<file path="config.mk">
export PLATFORM = asap7
export DESIGN_NAME = nibble_add_sequencer_flat
export DESIGN_NICKNAME = d
export VERILOG_FILES = /design/src/rtl/nibble_add_sequencer_if.sv /design/src/rtl/nibble_add_sequencer.sv /design/src/flat_wrapper.sv
export SDC_FILE = /design/constraint.sdc
export NUM_CORES = 1
export LEC_CHECK = 0
export BUFFER_PORTS_ARGS = -buffer_cell BUFx2_ASAP7_75t_R
export CELL_PAD_IN_SITES_DETAIL_PLACEMENT = 1
export CELL_PAD_IN_SITES_GLOBAL_PLACEMENT = 1
export CORE_ASPECT_RATIO = 0.6
export CORE_MARGIN = 1.5
export CORE_UTILIZATION = 49
export CORNER = TC
export CTS_BUF_LIST = BUFx4_ASAP7_75t_R
export DETAILED_ROUTE_END_ITERATION = 10
export PLACE_DENSITY = 0.95
export SLEW_MARGIN = 20
export SYNTH_ARGS = -nofsm -noshare
export SYNTH_HDL_FRONTEND = slang
export SYNTH_SLANG_ARGS = --single-unit
</file>
<file path="constraint.sdc">
# times in ps, capacitances in fF
create_clock -name clk -period 357 [get_ports clk]
set_input_delay 71.4 -clock clk [delete_from_list [all_inputs] [get_ports clk]]
set_output_delay 71.4 -clock clk [all_outputs]
set_load 5 [all_outputs]
</file>
<file path="src/rtl/nibble_add_sequencer_if.sv">
// Bundles the operand request, adder stage and result channels of the nibble add sequencer.
// slave is the sequencer's view; master is the surrounding environment's view.
interface nibble_add_sequencer_if #(
  parameter int NIBBLES = 4
);
  localparam int W = 4 * NIBBLES;

  logic         in_valid;
  logic         in_ready;
  logic [W-1:0] op_a;
  logic [W-1:0] op_b;
  logic         op_sub;

  logic [3:0]   add_a;
  logic [3:0]   add_b;
  logic         add_cin;
  logic [3:0]   add_sum;
  logic         add_cout;
  logic         add_ovf;

  logic         out_valid;
  logic         out_ready;
  logic [W-1:0] result;
  logic         carry_out;
  logic         overflow;

  modport slave (
    input  in_valid, op_a, op_b, op_sub, add_sum, add_cout, add_ovf, out_ready,
    output in_ready, add_a, add_b, add_cin, out_valid, result, carry_out, overflow
  );

  modport master (
    output in_valid, op_a, op_b, op_sub, add_sum, add_cout, add_ovf, out_ready,
    input  in_ready, add_a, add_b, add_cin, out_valid, result, carry_out, overflow
  );
endinterface

</file>
<file path="src/rtl/nibble_add_sequencer.sv">
// Serialises a wide add/sub onto an external 4-bit adder, LSB nibble first, chaining carry
// between nibbles and returning the assembled result over a valid/ready handshake.
module nibble_add_sequencer #(
  parameter int NIBBLES = 4
) (
  input  logic                    clk,
  input  logic                    rst_n,
  nibble_add_sequencer_if.slave   bus
);
  localparam int W     = 4 * NIBBLES;
  localparam int IDX_W = (NIBBLES > 1) ? $clog2(NIBBLES) : 1;

  typedef enum logic [1:0] {IDLE, RUN, DONE} state_t;

  state_t                   state, state_next;
  logic [IDX_W-1:0]         idx;
  logic [NIBBLES-1:0][3:0]  a_q, b_q, result_q;
  logic                     carry_q, carry_out_q, overflow_q;
  logic                     last;
  logic                     accept;

  assign last   = (idx == IDX_W'(NIBBLES - 1));
  assign accept = bus.in_valid && bus.in_ready;

  always_ff @(posedge clk or negedge rst_n) begin
    if (!rst_n) state <= IDLE;
    else        state <= state_next;
  end

  // NOTE: every output of this block gets a default before the case so no path infers a latch.
  always_comb begin
    state_next  = state;
    bus.in_ready  = 1'b0;
    bus.out_valid = 1'b0;
    bus.add_a     = '0;
    bus.add_b     = '0;
    bus.add_cin   = 1'b0;
    case (state)
      IDLE: begin
        bus.in_ready = rst_n;
        if (bus.in_valid && rst_n) state_next = RUN;
      end
      RUN: begin
        bus.add_a   = a_q[idx];
        bus.add_b   = b_q[idx];
        bus.add_cin = carry_q;
        if (last) state_next = DONE;
      end
      DONE: begin
        bus.out_valid = 1'b1;
        if (bus.out_ready) state_next = IDLE;
      end
      default: state_next = IDLE;
    endcase
  end

  // NOTE: state registers use non-blocking assignment so every flop samples pre-edge values.
  always_ff @(posedge clk or negedge rst_n) begin
    if (!rst_n) begin
      a_q         <= '0;
      b_q         <= '0;
      result_q    <= '0;
      idx         <= '0;
      carry_q     <= 1'b0;
      carry_out_q <= 1'b0;
      overflow_q  <= 1'b0;
    end else begin
      case (state)
        IDLE: begin
          if (accept) begin
            // Subtraction is A + ~B + 1: invert B once here, seed the carry with op_sub.
            a_q     <= bus.op_a;
            b_q     <= bus.op_b ^ {W{bus.op_sub}};
            carry_q <= bus.op_sub;
            idx     <= '0;
          end
        end
        RUN: begin
          result_q[idx] <= bus.add_sum;
          carry_q       <= bus.add_cout;
          idx           <= idx + 1'b1;
          if (last) begin
            carry_out_q <= bus.add_cout;
            overflow_q  <= bus.add_ovf;
          end
        end
        default: ;
      endcase
    end
  end

  assign bus.result    = result_q;
  assign bus.carry_out = carry_out_q;
  assign bus.overflow  = overflow_q;
endmodule

</file>
<file path="src/flat_wrapper.sv">
// flat-port wrapper written by rule: the top's interface ports become plain ports
module nibble_add_sequencer_flat 
#(
  parameter int NIBBLES = 4
)
  (clk, rst_n, bus_in_valid, bus_op_a, bus_op_b, bus_op_sub, bus_add_sum, bus_add_cout, bus_add_ovf, bus_out_ready, bus_in_ready, bus_add_a, bus_add_b, bus_add_cin, bus_out_valid, bus_result, bus_carry_out, bus_overflow);
  nibble_add_sequencer_if #(.NIBBLES(NIBBLES)) bus_i ();
  input  logic clk;
  input  logic rst_n;
  input wire logic [$bits(bus_i.in_valid)-1:0] bus_in_valid;
  input wire logic [$bits(bus_i.op_a)-1:0] bus_op_a;
  input wire logic [$bits(bus_i.op_b)-1:0] bus_op_b;
  input wire logic [$bits(bus_i.op_sub)-1:0] bus_op_sub;
  input wire logic [$bits(bus_i.add_sum)-1:0] bus_add_sum;
  input wire logic [$bits(bus_i.add_cout)-1:0] bus_add_cout;
  input wire logic [$bits(bus_i.add_ovf)-1:0] bus_add_ovf;
  input wire logic [$bits(bus_i.out_ready)-1:0] bus_out_ready;
  output wire logic [$bits(bus_i.in_ready)-1:0] bus_in_ready;
  output wire logic [$bits(bus_i.add_a)-1:0] bus_add_a;
  output wire logic [$bits(bus_i.add_b)-1:0] bus_add_b;
  output wire logic [$bits(bus_i.add_cin)-1:0] bus_add_cin;
  output wire logic [$bits(bus_i.out_valid)-1:0] bus_out_valid;
  output wire logic [$bits(bus_i.result)-1:0] bus_result;
  output wire logic [$bits(bus_i.carry_out)-1:0] bus_carry_out;
  output wire logic [$bits(bus_i.overflow)-1:0] bus_overflow;
  assign bus_i.in_valid = bus_in_valid;
  assign bus_i.op_a = bus_op_a;
  assign bus_i.op_b = bus_op_b;
  assign bus_i.op_sub = bus_op_sub;
  assign bus_i.add_sum = bus_add_sum;
  assign bus_i.add_cout = bus_add_cout;
  assign bus_i.add_ovf = bus_add_ovf;
  assign bus_i.out_ready = bus_out_ready;
  assign bus_in_ready = bus_i.in_ready;
  assign bus_add_a = bus_i.add_a;
  assign bus_add_b = bus_i.add_b;
  assign bus_add_cin = bus_i.add_cin;
  assign bus_out_valid = bus_i.out_valid;
  assign bus_result = bus_i.result;
  assign bus_carry_out = bus_i.carry_out;
  assign bus_overflow = bus_i.overflow;
  nibble_add_sequencer #(.NIBBLES(NIBBLES)) u_core (.clk(clk), .rst_n(rst_n), .bus(bus_i));
endmodule
</file>
# Yosys cells after proc, flatten, opt, wreduce, memory -nomap -nowiden
# Index checks and enable logic that the tools add are counted.
[classes]
reduce_logical = 9
addsub = 1
muxes = 20
n_bitwise = 1
n_eq_ne = 7
order_cmp = 2
[op_table]
columns = ["cell", "n"]
rows = [
  ["2-to-1 mux 4 bit", 5],
  ["binary-select mux 4 bit (select 2 bit)", 2],
  ["bitwise mux 16 bit", 1],
  ["XOR 16 bit", 1],
  ["demux 4 bit (select 2 bit)", 1],
  ["2-to-1 mux 2 bit", 4],
  ["!= test 2 x 1 -> 1 bit, second input constant", 3],
  ["one-hot mux 2 bit (3 select lines)", 1],
  ["AND reduction 2 bit", 3],
  ["== test 2 bit, second input constant", 2],
  ["2-to-1 mux 1 bit", 4],
  ["one-hot mux 2 bit (2 select lines)", 1],
  ["logical AND 1 bit", 3],
  ["less-than comparator 2 x 3 -> 1 bit, second input constant", 1],
  ["AND reduction 3 bit", 1],
  ["adder 2 x 1 -> 2 bit, second input constant", 1],
  ["== test 2 x 1 -> 1 bit, second input constant", 1],
  [">= comparator 2 x 1 -> 1 bit, second input constant", 1],
  ["zero test 2 bit", 1],
  ["!= test 2 bit, second input constant", 1],
  ["one-hot mux 1 bit (2 select lines)", 1],
  ["nonzero test 2 bit", 1],
]
[word_totals]
elab_cells = 57
out_inout_bits = 29
in_bits = 43
reg_bits = 55

# Depth between registers and ports, before layout
# Gate-level depths: netlist of run 1.
[logic_depth]
word_depth = 5
ltp_mapped = 6
depth_no_buf = 4

# Worst setup path before layout of run 1
# OpenSTA, ideal clock, no wires.
[synth_path]
kind = "reg2out"
start = "register u_core.idx[1]"
end = "output bus_add_b[0]"
n_path_buf = 2
stages_incl_launch_ff = 6
t_required_ps = 285.6
arrival_time_ps = 193.8
setup_slack_ps = 91.8
cell_sequence = "DFFASRHQNx1 BUFx4f BUFx3 NAND2x1 OA211x2 OA21x2"
[synth_via]
elab_chain_cells = 3
[synth_lines]
columns = ["item", "line", "text"]
rows = [
  ["start: declaration", "nibble_add_sequencer.sv:16", "logic [IDX_W-1:0] idx;"],
  ["start signal: assignment", "nibble_add_sequencer.sv:81", "idx <= idx + 1'b1;"],
  ["binary-select mux 4 bit (select 2 bit)", "nibble_add_sequencer.sv:45", "bus.add_b = b_q[idx];"],
  ["2-to-1 mux 4 bit (not written as such)", "nibble_add_sequencer.sv:45", ""],
  ["2-to-1 mux 4 bit", "nibble_add_sequencer.sv:38", "case (state)"],
  ["end: declaration", "flat_wrapper.sv:20", "output wire logic [$bits(bus_i.add_b)-1:0] bus_add_b;"],
]
# No other way between the ends. The select of a mux whose other input is x is not followed.

# Worst setup path after layout of run 1
[layout_path]
start = "register u_core.idx[1]"
end = "output bus_add_a[2]"
[layout_via]
elab_chain_cells = 3
[layout_lines]
columns = ["item", "line", "text"]
rows = [
  ["binary-select mux 4 bit (select 2 bit)", "nibble_add_sequencer.sv:44", "bus.add_a = a_q[idx];"],
  ["2-to-1 mux 4 bit (not written as such)", "nibble_add_sequencer.sv:44", ""],
  ["2-to-1 mux 4 bit", "nibble_add_sequencer.sv:38", ""],
  ["end: declaration", "flat_wrapper.sv:19", "output wire logic [$bits(bus_i.add_a)-1:0] bus_add_a;"],
]
# No other way between the ends. The select of a mux whose other input is x is not followed.

==> results by group, run 1 <==
Run status
  – Outcome: finished clean

Global routing
  – Via count of the first global-routing pass: 2,809
  – Global-route usage over all layers: under 10%
  – Aggregate global routing overflow: 0
  – First-pass GRT wire length: about 1.4 mm
  – Largest net degree at the start of global routing: 56

Setup path
  – Kind of start point of the critical path: flop
  – Arrival time of data at the critical path endpoint: 275 ps
  – Number of cells on the worst reg-to-reg path: 4
  – List of cells traversed by the critical path: BUFx6f, NAND2x1, OA211x2, OA21x2, BUFx2
  – Slowest cell delay on critical path: 64 ps
  – Critical Path End Type: output pin
  – Maximum fanout along the worst path: 38
  – Required time at the endpoint of the critical path: 286 ps
  – Critical path start-end classification: reg2out
  – Highest-delay cell along the critical path: DFFASRHQNx1

Timing
  – Worst rel slew slack: 46.4%
  – Post-route fraction of the period consumed by the critical path: between 90% and 100%
  – Final Max Slew Viols: 0
  – Number of setup violations in the final report: 0
  – Setup repair after global routing missed its margin: no
  – Fmax achieved: 2890 MHz
  – Number of failing hold endpoints at the final stage: 0
  – Min cycle time layout: about 350 ps
  – Clock Skew: approximately 4.0 ps
  – Worst hold margin: approximately 27 ps
  – Total Neg Setup Slack: 0 ps
  – Tightest Pin Transition: roughly 170 ps

Die
  – Area of the die: about 160 um^2
  – Die Width: approximately 15 um
  – Vert. Die Dim: around 10 um
  – I/O pin count: a little over 70
  – Core footprint: about 85 um^2
  – Number of rows created at floorplan: 26
  – Initial standard-cell utilization of the core: between 50% and 60%

Synth
  – Part of the Yosys area used for sequential elements: between 40% and 50%
  – Area leader, netlist: DFFASRHQNx1
  – Cell area after technology mapping: 43.4 um^2
  – Most area-consuming cells after synthesis: DFFASRHQNx1 (48%), NAND2x1 (8.5%), OA21x2 (8.5%)
  – Post-synthesis average cell area: about 0.15 um^2
  – Fraction of synthesis flops using an asynchronous set or reset pin: 100%
  – Number of distinct library cells after synthesis: 28
  – Flops & latches, synth: 55
  – Cell count after synthesis: slightly below 300
  – Synth top area share: 48.1%
  – Number of warnings printed during yosys synthesis: 1
  – Primary FF master, synth: DFFASRHQNx1

Drt
  – M3 wire length: approximately 400 um
  – Detail-routed net length per standard cell: just under 2 um
  – Router iterations before antenna repair: 4
  – Routed vias/inst: around 6.3
  – Number of routed nets with antenna violations: 0
  – M2 layer wirelength in the final routing: around 380 um
  – Starting DRT DRC Count: 49
  – Wire length reported by the detailed router: a little over 900 um
  – DRC violation count after routing: 0
  – Via count of the routed design: ~3k
  – M4 wire len: approximately 83 um

Clock network
  – Clock-pin slew of the registers on the worst-case setup and hold paths: slightly above 30 ps
  – Sinks on Clock Net: between 50 and 60
  – Level count of the clock H-tree: 2
  – TritonCTS buffer count: 5
  – Post_cts resized: 0
  – Clock tree root driver cell: BUFx4
  – Hold bufs inserted after CTS: 0
  – Number of setup buffers added after CTS: 0
  – Source-to-sink clock delay at the later pin of the worst-skew pair: 60 ps
  – TritonCTS clock tree: done
  – Deepest clock path buffer count: 2

Layout
  – Sequential cell area: between 20 and 25 um^2
  – Antenna diodes: 0
  – Final nets: between 400 and 500
  – Area used by multi-input combinational logic: approximately 19 um^2
  – Share of layout cells above drive strength 1: 40.6%
  – Filler Cell Count: 649
  – Area added between synthesis and finish: 19.1%

Placement
  – Placer Congestion: 0.532
  – HPWL Detailed: ~700 um
  – I/O Buffers: about 70

Min path
  – Hold depth: 2
  – Type of the most critical hold path: in2reg

Power
  – Switching power total: 0.434 mW
  – Int Pwr: between 0.6 and 0.7 mW
  – Power Density: 20,200 nW/um^2
  – Fraction of power spent switching nets: ~42%
  – Leakage power: ~34 nW
  – Clock power share: under 10%
  – Sequential share of power: 35.4%
  – Max VDD drop: about 4.6 mV
  – Power share of the combinational group: a little under three fifths

Job
  – Max-cap violation count: 0
-- stage by stage --
step                power (mW)  instance area [um^2]  setup slack, ps  util (%)  instances
global placement         0.946                  50.9             87.4      59.9        460
finish                    1.04                  51.7             10.8      60.8        468
CTS                       1.05                  51.7             12.3      60.8        468
detailed placement       0.959                  50.9             82.8      59.9        460
global route              1.08                  51.7            0.563      60.8        468
floorplan                0.864                  45.7             91.8         -        351
-- state kept, by name, summed over array words and instances (netlist names) --
| name | cells |
|---|---|
| u_core.a_q | 16 |
| u_core.b_q | 16 |
| u_core.bus.carry_out | 1 |
| u_core.bus.overflow | 1 |
| u_core.bus.result | 16 |
| u_core.carry_q | 1 |
| u_core.idx | 2 |
| u_core.state | 2 |
-- Yosys cell counts (all sizes together) (5+ instances only) --
| master | n |
|---|---|
| BUF | 20 |
| DFFASRHQN | 55 |
| OA21 | 36 |
| AND2 | 11 |
| AO21 | 27 |
| NOR2 | 20 |
| XNOR2 | 8 |
| INV | 40 |
| AND3 | 5 |
| NAND2 | 42 |
| XOR2 | 8 |
| OA211 | 16 |
-- placed cells by master (no fill, tap or decap), types with 2 or more instances in the layout --
cell and n:
INVx1 38, BUFx2 71, XNOR2x2 8, BUFx4 6, NOR2x1 20, OA21x2 36, AO21x1 27, BUFx3 5
AND3x1 3, TIEHIx1 55, XOR2x2 8, AND3x4 2, AND2x2 10, DFFASRHQNx1 55, OA211x2 16, NAND2x1 42
-- path summary, 6_finish.rpt --
kind / start / end / slack, ps
min in group asynchronous: rst_n / u_core.bus.overflow / 53
max: u_core.idx[1] / bus_add_a[2] / 11
max reg2reg: u_core.state[0] / u_core.b_q[12] / 100
min reg2reg: u_core.a_q[9] / u_core.a_q[9] / 69
max in group asynchronous: rst_n / u_core.b_q[11] / 261
min: bus_op_a[2] / u_core.a_q[2] / 27
-- cell families (layout without fill, tap and decap cells) --
group / after synthesis / in the layout / share of synthesized area (%)
buffers and inverters: 60 / 125 / 9.11
other: 1 / 55 / 0.101
AOI/OAI and AO/OA: 82 / 82 / 19.2
xor gates and xnor gates: 16 / 16 / 5.92
and+or+nand+nor: 83 / 83 / 17.6
DFF: 55 / 55 / 48.1
-- worst max-delay path, delay by kind of cell, from the launching register on --
| family | cells | cell delay [ps] |
|---|---|---|
| AO/OA/AOI/OAI | 2 | 62 |
| buffers and inverters | 2 | 63 |
| flip-flops | 1 | 64 |
| AND/OR/NAND/NOR | 1 | 14 |
-- layout make-up --
type	count	area share [%]
clock inverters	2	0.310
inverters	40	3.53
tie cells	55	4.66
well taps	52	2.94
repair buffers	77	11.1
flip-flops and latches	55	40.4
clock buffers	6	1.19
multi-input cells	181	35.9
-- power groups by stage --
stage | registers (mW) | clock network, mW | logic, mW
6_report | 0.370 | 0.0917 | 0.583
5_1_grt | 0.374 | 0.0974 | 0.609
4_1_cts | 0.370 | 0.0922 | 0.585
3_5_place_dp | 0.375 | 0 | 0.584
3_3_place_gp | 0.374 | 0 | 0.572
2_1_floorplan | 0.368 | 0 | 0.497
-- metal layers --
layer,GRT usage (%),part of all wire (%),vias up
M7,0,0,-
M6,0,0,0
M2,17.1,41,1591
M1,-,-,1122
M3,12.9,44,161
M4,2.66,9.1,52
M5,3.02,5.5,0
Power figures use the tool's default switching activity.
==> run 2, diff against run 1 <==
--- a/config.mk
+++ b/config.mk
@@ -15,6 +15,7 @@
 export CTS_BUF_LIST = BUFx4_ASAP7_75t_R
 export DETAILED_ROUTE_END_ITERATION = 10
 export PLACE_DENSITY = 0.95
+export SETUP_SLACK_MARGIN = 15.0
 export SLEW_MARGIN = 20
 export SYNTH_ARGS = -nofsm -noshare
 export SYNTH_HDL_FRONTEND = slang
==> run 2 against run 1 <==
Sequential power hardly changed. Total power is 8.5% higher. Sequential cell count stayed put. Global-route usage stayed put. Sequential share of layout area is 1.5 points lower. Critical endpoint is now bus_add_b[1]. Largest cell class unchanged.
==> results by group, run 2 (synthesized netlist as in run 1, its figures left out) <==
Setup path
  – Kind of start point of the critical path: flop
  – Required time at the endpoint of the critical path: roughly 290 ps
  – First element of the critical path: u_core.idx[1]
  – Slowest cell delay on critical path: roughly 69 ps
  – Highest-delay cell along the critical path: DFFASRHQNx1
  – Critical path start-end classification: reg2out
  – Arrival time of data at the critical path endpoint: approximately 270 ps
  – Number of cells on the worst reg-to-reg path: 4
  – R2R Path Start: u_core.state[0]
  – List of cells traversed by the critical path: BUFx3, BUFx12f, NAND2x1, OA211x2, OA21x2, BUFx6f
  – Slack of the worst reg-to-reg path: 99 ps
  – Maximum fanout along the worst path: 5
  – Crit Reg-Reg Endpoint: u_core.b_q[12]
  – Critical Path End Type: output pin

Drt
  – Detail-routed net length per standard cell: around 2.2 um
  – Routed vias/inst: approximately 6.6
  – Starting DRT DRC Count: 64
  – M4 wire len: ~96 um
  – Wire length reported by the detailed router: ~1.0 mm
  – M3 wire length: between 400 and 500 um
  – Top metal layer carrying routed signals: M6
  – Via count of the routed design: about 3.1k
  – DRC violation count after routing: 0
  – Router iterations before antenna repair: 4
  – M2 layer wirelength in the final routing: just under 400 um
  – Number of routed nets with antenna violations: 0

Die
  – Number of rows created at floorplan: 26
  – Core footprint: around 85 um^2
  – Die Width: ~15 um
  – Initial standard-cell utilization of the core: about half
  – I/O pin count: 72
  – Area of the die: between 150 and 200 um^2
  – Vert. Die Dim: between 10 and 15 um

Layout
  – Area added between synthesis and finish: 23.6%
  – Post-route insts no fill: 474
  – Share of layout cells above drive strength 1: 41.9%
  – Antenna diodes: 0
  – Final nets: approximately 460
  – Leading cell types in the layout, fill and taps excluded: BUFx2 (63), DFFASRHQNx1 (55), TIEHIx1 (55), NAND2x1 (41), INVx1 (37)
  – Finished Core Util: 63.1%
  – Most frequent standard cell in the layout excluding fill and tap cells: BUFx2

Min path
  – Min-delay src: bus_op_a[5]
  – Hold depth: 2
  – Hold worst-path end: u_core.a_q[5]
  – Type of the most critical hold path: in2reg

Global routing
  – Global-route usage over all layers: between 7 and 8%
  – Via count of the first global-routing pass: around 2.8k
  – Aggregate global routing overflow: 0
  – First-pass GRT wire length: roughly 1.4 mm
  – Largest net degree at the start of global routing: 56

Power
  – Max VDD drop: around 4 mV
  – Power after layout: 1.13 mW
  – Leakage power: roughly 37 nW
  – Power Density: 21,100 nW/um^2

Run status
  – Outcome: finished clean

Timing
  – Post-route fraction of the period consumed by the critical path: 96.1%
  – Number of setup violations in the final report: 0
  – Final Max Slew Viols: 0
  – Clock Skew: roughly 3.8 ps
  – Worst rel slew slack: around 45%
  – Min cycle time layout: approximately 340 ps
  – Number of failing hold endpoints at the final stage: 0
  – Tightest Pin Transition: ~180 ps
  – Fmax achieved: ~2900 MHz
  – Setup repair after global routing missed its margin: yes
  – Total Neg Setup Slack: 0 ps

Placement
  – Cell count after placement: 460
  – I/O Buffers: 71
  – HPWL Detailed: 703 um
  – Placer Congestion: approximately 0.53

Job
  – Max-cap violation count: 0

Clock network
  – Source-to-sink clock delay at the later pin of the worst-skew pair: around 60 ps
  – TritonCTS clock tree: done
  – Clock-pin slew of the registers on the worst-case setup and hold paths: ~31 ps
  – Sinks on Clock Net: 55
  – Level count of the clock H-tree: 2
  – TritonCTS buffer count: 5
  – Clock tree root driver cell: BUFx4
  – Deepest clock path buffer count: 2
  – Hold bufs inserted after CTS: 0
[run 2: what timing repair did]
| item | 4_1_cts | 5_1_grt |
|---|---|---|
| setup buffers | 0 | 2 |
| endpoints found under the setup margin | 5 | 8 |
| pin swaps | 0 | 5 |
| gates cloned | 0 | 4 |
| endpoints found under the hold margin | 0 | 0 |
| gates resized for setup | 3 | 40 |
[run 2: how the worst max path moves through the flow]
| stage | to | slack (ps) | depth (start not counted) |
|---|---|---|---|
| after global routing | bus_add_b[1] | 6 | 6 |
| after global placement | bus_add_b[1] | 87 | 4 |
| after detailed placement | bus_add_a[2] | 83 | 5 |
| final | bus_add_b[1] | 14 | 6 |
| after CTS | bus_add_a[2] | 17 | 5 |
| after floorplan | bus_add_b[0] | 92 | 5 |
[run 2: layout make-up]
| cell class | instances | area [um^2] |
|---|---|---|
| Clock inverter | 2 | 0.160 |
| Fill cell | 633 | 31.3 |
| Timing Repair Buffer | 83 | 7.63 |
| Tie cell | 55 | 2.41 |
| Multi-Input combinational cell | 181 | 18.6 |
| Clock buffer | 6 | 0.612 |
| Sequential cell | 55 | 20.8 |
| Inverter | 40 | 1.84 |
| Tap cell | 52 | 1.52 |
[run 2: through the flow]
stage / hold WS [ps] / instance area [um^2] / worst slack [ps]
finish: 26.2 / 53.6 / 14.1
detailed placement: 69.4 / 50.9 / 82.8
floorplan: 50.2 / 45.7 / 91.8
global route: 23.0 / 53.6 / 6.18
CTS: 25.6 / 51.7 / 16.8
global placement: 69.6 / 50.9 / 87.4
[run 2: layer usage]
metal  global-route usage [%]  up-vias
M1                          -     1134
M2                       17.1     1722
M3                       12.9      208
M4                       2.66       52
M5                       3.02        4
M6                          0        0
M7                          0        -
[run 2: power breakdown]
part / leakage [nW] / total, mW / internal (mW) / switching [mW]
Sequential: 9.78 / 0.372 / 0.310 / 0.0622
Combinational: 26.5 / 0.668 / 0.327 / 0.341
Clock: 0.895 / 0.0922 / 0.0331 / 0.0590
[run 2: worst max-delay path, delay by kind of cell, from the launching register on]
kind,cells,cell delay (ps)
flops,1,69
compound gates,2,65
buf+inv,3,64
simple gates,1,10
==> run 3, diff against run 2 <==
--- a/config.mk
+++ b/config.mk
@@ -15,6 +15,7 @@
 export CTS_BUF_LIST = BUFx4_ASAP7_75t_R
 export DETAILED_ROUTE_END_ITERATION = 10
 export PLACE_DENSITY = 0.95
+export REMOVE_ABC_BUFFERS = 1
 export SETUP_SLACK_MARGIN = 15.0
 export SLEW_MARGIN = 20
 export SYNTH_ARGS = -nofsm -noshare
==> run 3 against run 2 <==
Non-clock buffer count decreased by 1. Sequential cell count unchanged. Worst hold slack improved by 0.12 ps. Final cell count fell by 0.21%. First-iteration DRC count is 94% higher. Cell area down 2.7%. Utilization is 1.7 points lower. Routed wire length decreased by 9.5%. Critical path depth is 1 lower.
==> results by group, run 3 (synthesized netlist as in run 1, its figures left out) <==
Clock network
  – Deepest clock path buffer count: 2
  – Clock tree root driver cell: BUFx4
  – Level count of the clock H-tree: 2
  – Sinks on Clock Net: 55
  – Source-to-sink clock delay at the later pin of the worst-skew pair: ~60 ps
  – TritonCTS clock tree: done
  – TritonCTS buffer count: 5
  – Clock-pin slew of the registers on the worst-case setup and hold paths: 31 ps
  – Hold bufs inserted after CTS: 0

Timing
  – Tightest Pin Transition: 174 ps
  – Post-route fraction of the period consumed by the critical path: 95.7%
  – Total Neg Setup Slack: 0 ps
  – Clock Skew: 4.29 ps
  – Final Max Slew Viols: 0
  – Number of failing hold endpoints at the final stage: 0
  – Worst rel slew slack: 45.8%
  – Worst hold margin: around 26 ps
  – Fmax achieved: just under 3000 MHz
  – Setup repair after global routing missed its margin: yes
  – Min cycle time layout: 342 ps
  – Number of setup violations in the final report: 0

Setup path
  – List of cells traversed by the critical path: BUFx6f, NAND2x1, OA211x2, OA21x2, BUFx2
  – Crit-path leading delay family: flip-flops
  – Required time at the endpoint of the critical path: approximately 290 ps
  – Critical path depth in cells: 5
  – R2R Path Start: u_core.idx[1]
  – Number of cells on the worst reg-to-reg path: 6
  – Kind of start point of the critical path: flop
  – Arrival time of data at the critical path endpoint: 270 ps
  – Highest-delay cell along the critical path: DFFASRHQNx1
  – Crit Reg-Reg Endpoint: u_core.bus.result[6]
  – Slowest cell delay on critical path: 75 ps
  – Critical path start-end classification: reg2out
  – First element of the critical path: u_core.idx[1]
  – Critical Path End Type: output pin
  – Maximum fanout along the worst path: 12
  – Buffers & Inverters on Critical Path: 2
  – Slack of the worst reg-to-reg path: about 100 ps

Die
  – Number of rows created at floorplan: 26
  – Vert. Die Dim: 10.3 um
  – Die Width: around 15 um
  – Core footprint: approximately 85 um^2
  – I/O pin count: 72
  – Initial standard-cell utilization of the core: around 50%
  – Area of the die: approximately 160 um^2

Layout
  – Antenna diodes: 0
  – Leading cell types in the layout, fill and taps excluded: BUFx2 (71), DFFASRHQNx1 (55), TIEHIx1 (55), NAND2x1 (42), INVx1 (37)
  – Filler Cell Count: ~650
  – Area added between synthesis and finish: 20.3%
  – Most frequent standard cell in the layout excluding fill and tap cells: BUFx2
  – Share of layout cells above drive strength 1: 41.6%
  – Final nets: 463

Power
  – Leakage power: 34.2 nW
  – Max VDD drop: between 5 and 6 mV
  – Power Density: between 20,000 and 25,000 nW/um^2

Min path
  – Hold worst-path end: u_core.a_q[4]
  – Min-delay src: bus_op_a[4]
  – Hold depth: 2
  – Type of the most critical hold path: in2reg

Global routing
  – Global-route usage over all layers: a little over 7%
  – First-pass GRT wire length: ~1.4 mm
  – Aggregate global routing overflow: 0
  – Largest net degree at the start of global routing: 56
  – Via count of the first global-routing pass: a little under 3k

Drt
  – Starting DRT DRC Count: about 120
  – Wire length reported by the detailed router: about 930 um
  – Router iterations before antenna repair: 3
  – Via count of the routed design: around 3.0k
  – Routed vias/inst: about 6.4
  – DRC violation count after routing: 0
  – Number of routed nets with antenna violations: 0
  – Detail-routed net length per standard cell: ~2.0 um

Run status
  – Outcome: finished clean

Placement
  – Placer Congestion: ~0.52
  – HPWL Detailed: roughly 680 um
  – I/O Buffers: roughly 70

Job
  – Max-cap violation count: 0
[run 3: per-layer routing]
layer / up-vias / track usage [%] / routed length (um)
M4: 45 / 2.91 / 100
M7: - / 0 / 0
M1: 1132 / - / -
M6: 0 / 0 / 0
M2: 1641 / 16.6 / 364
M5: 0 / 2.16 / 39
M3: 196 / 13.2 / 424
[run 3: layout make-up]
cell class | instances | area, um^2 | share of cell area [%]
Clock buffer | 5 | 0.510 | 0.978
Clock inverter | 3 | 0.233 | 0.447
Inverter | 40 | 1.84 | 3.52
Multi-Input combinational cell | 181 | 18.5 | 35.5
Sequential cell | 55 | 20.8 | 40.0
Tap cell | 52 | 1.52 | 2.91
Tie cell | 55 | 2.41 | 4.61
Timing Repair Buffer | 82 | 6.28 | 12.0
[run 3: worst max path at each step]
stage                   endpoint
floorplan           bus_add_b[2]
global placement    bus_add_b[1]
detailed placement  bus_add_b[3]
CTS                 bus_add_b[0]
global route        bus_add_b[2]
finish              bus_add_b[0]
[run 3: where the power goes]
group          leakage [nW]  total (mW)  internal (mW)  switching, mW
sequential             9.78       0.369          0.310         0.0589
combinational          23.6       0.598          0.278          0.320
clock                 0.853      0.0892         0.0294         0.0598
[run 3: worst reg2reg max path: stages (launching register included)]
cell and delay, ps:
DFFASRHQNx1 75, BUFx6f 30, BUFx3 23, NAND2x1 11
OR3x1 55, NAND2x1 23, OA21x2 24
[run 3: timing repair]
action,4_1_cts,5_1_grt
resized for setup,3,6
endpoints found under the setup margin,8,8
cloned,0,1
setup buffers,0,3
[run 3: metrics by stage]
stage | instances | setup WS [ps] | instance area, um^2 | power, mW | util, %
after floorplan | 331 | 20.8 | 43.6 | 0.826 | -
after global placement | 461 | 82.9 | 50.9 | 0.945 | 60.0
after detailed placement | 461 | 76.4 | 50.9 | 0.957 | 60.0
after CTS | 469 | 14.4 | 51.7 | 1.05 | 60.9
after global routing | 473 | 7.90 | 52.2 | 1.10 | 61.4
final | 473 | 15.3 | 52.2 | 1.06 | 61.4
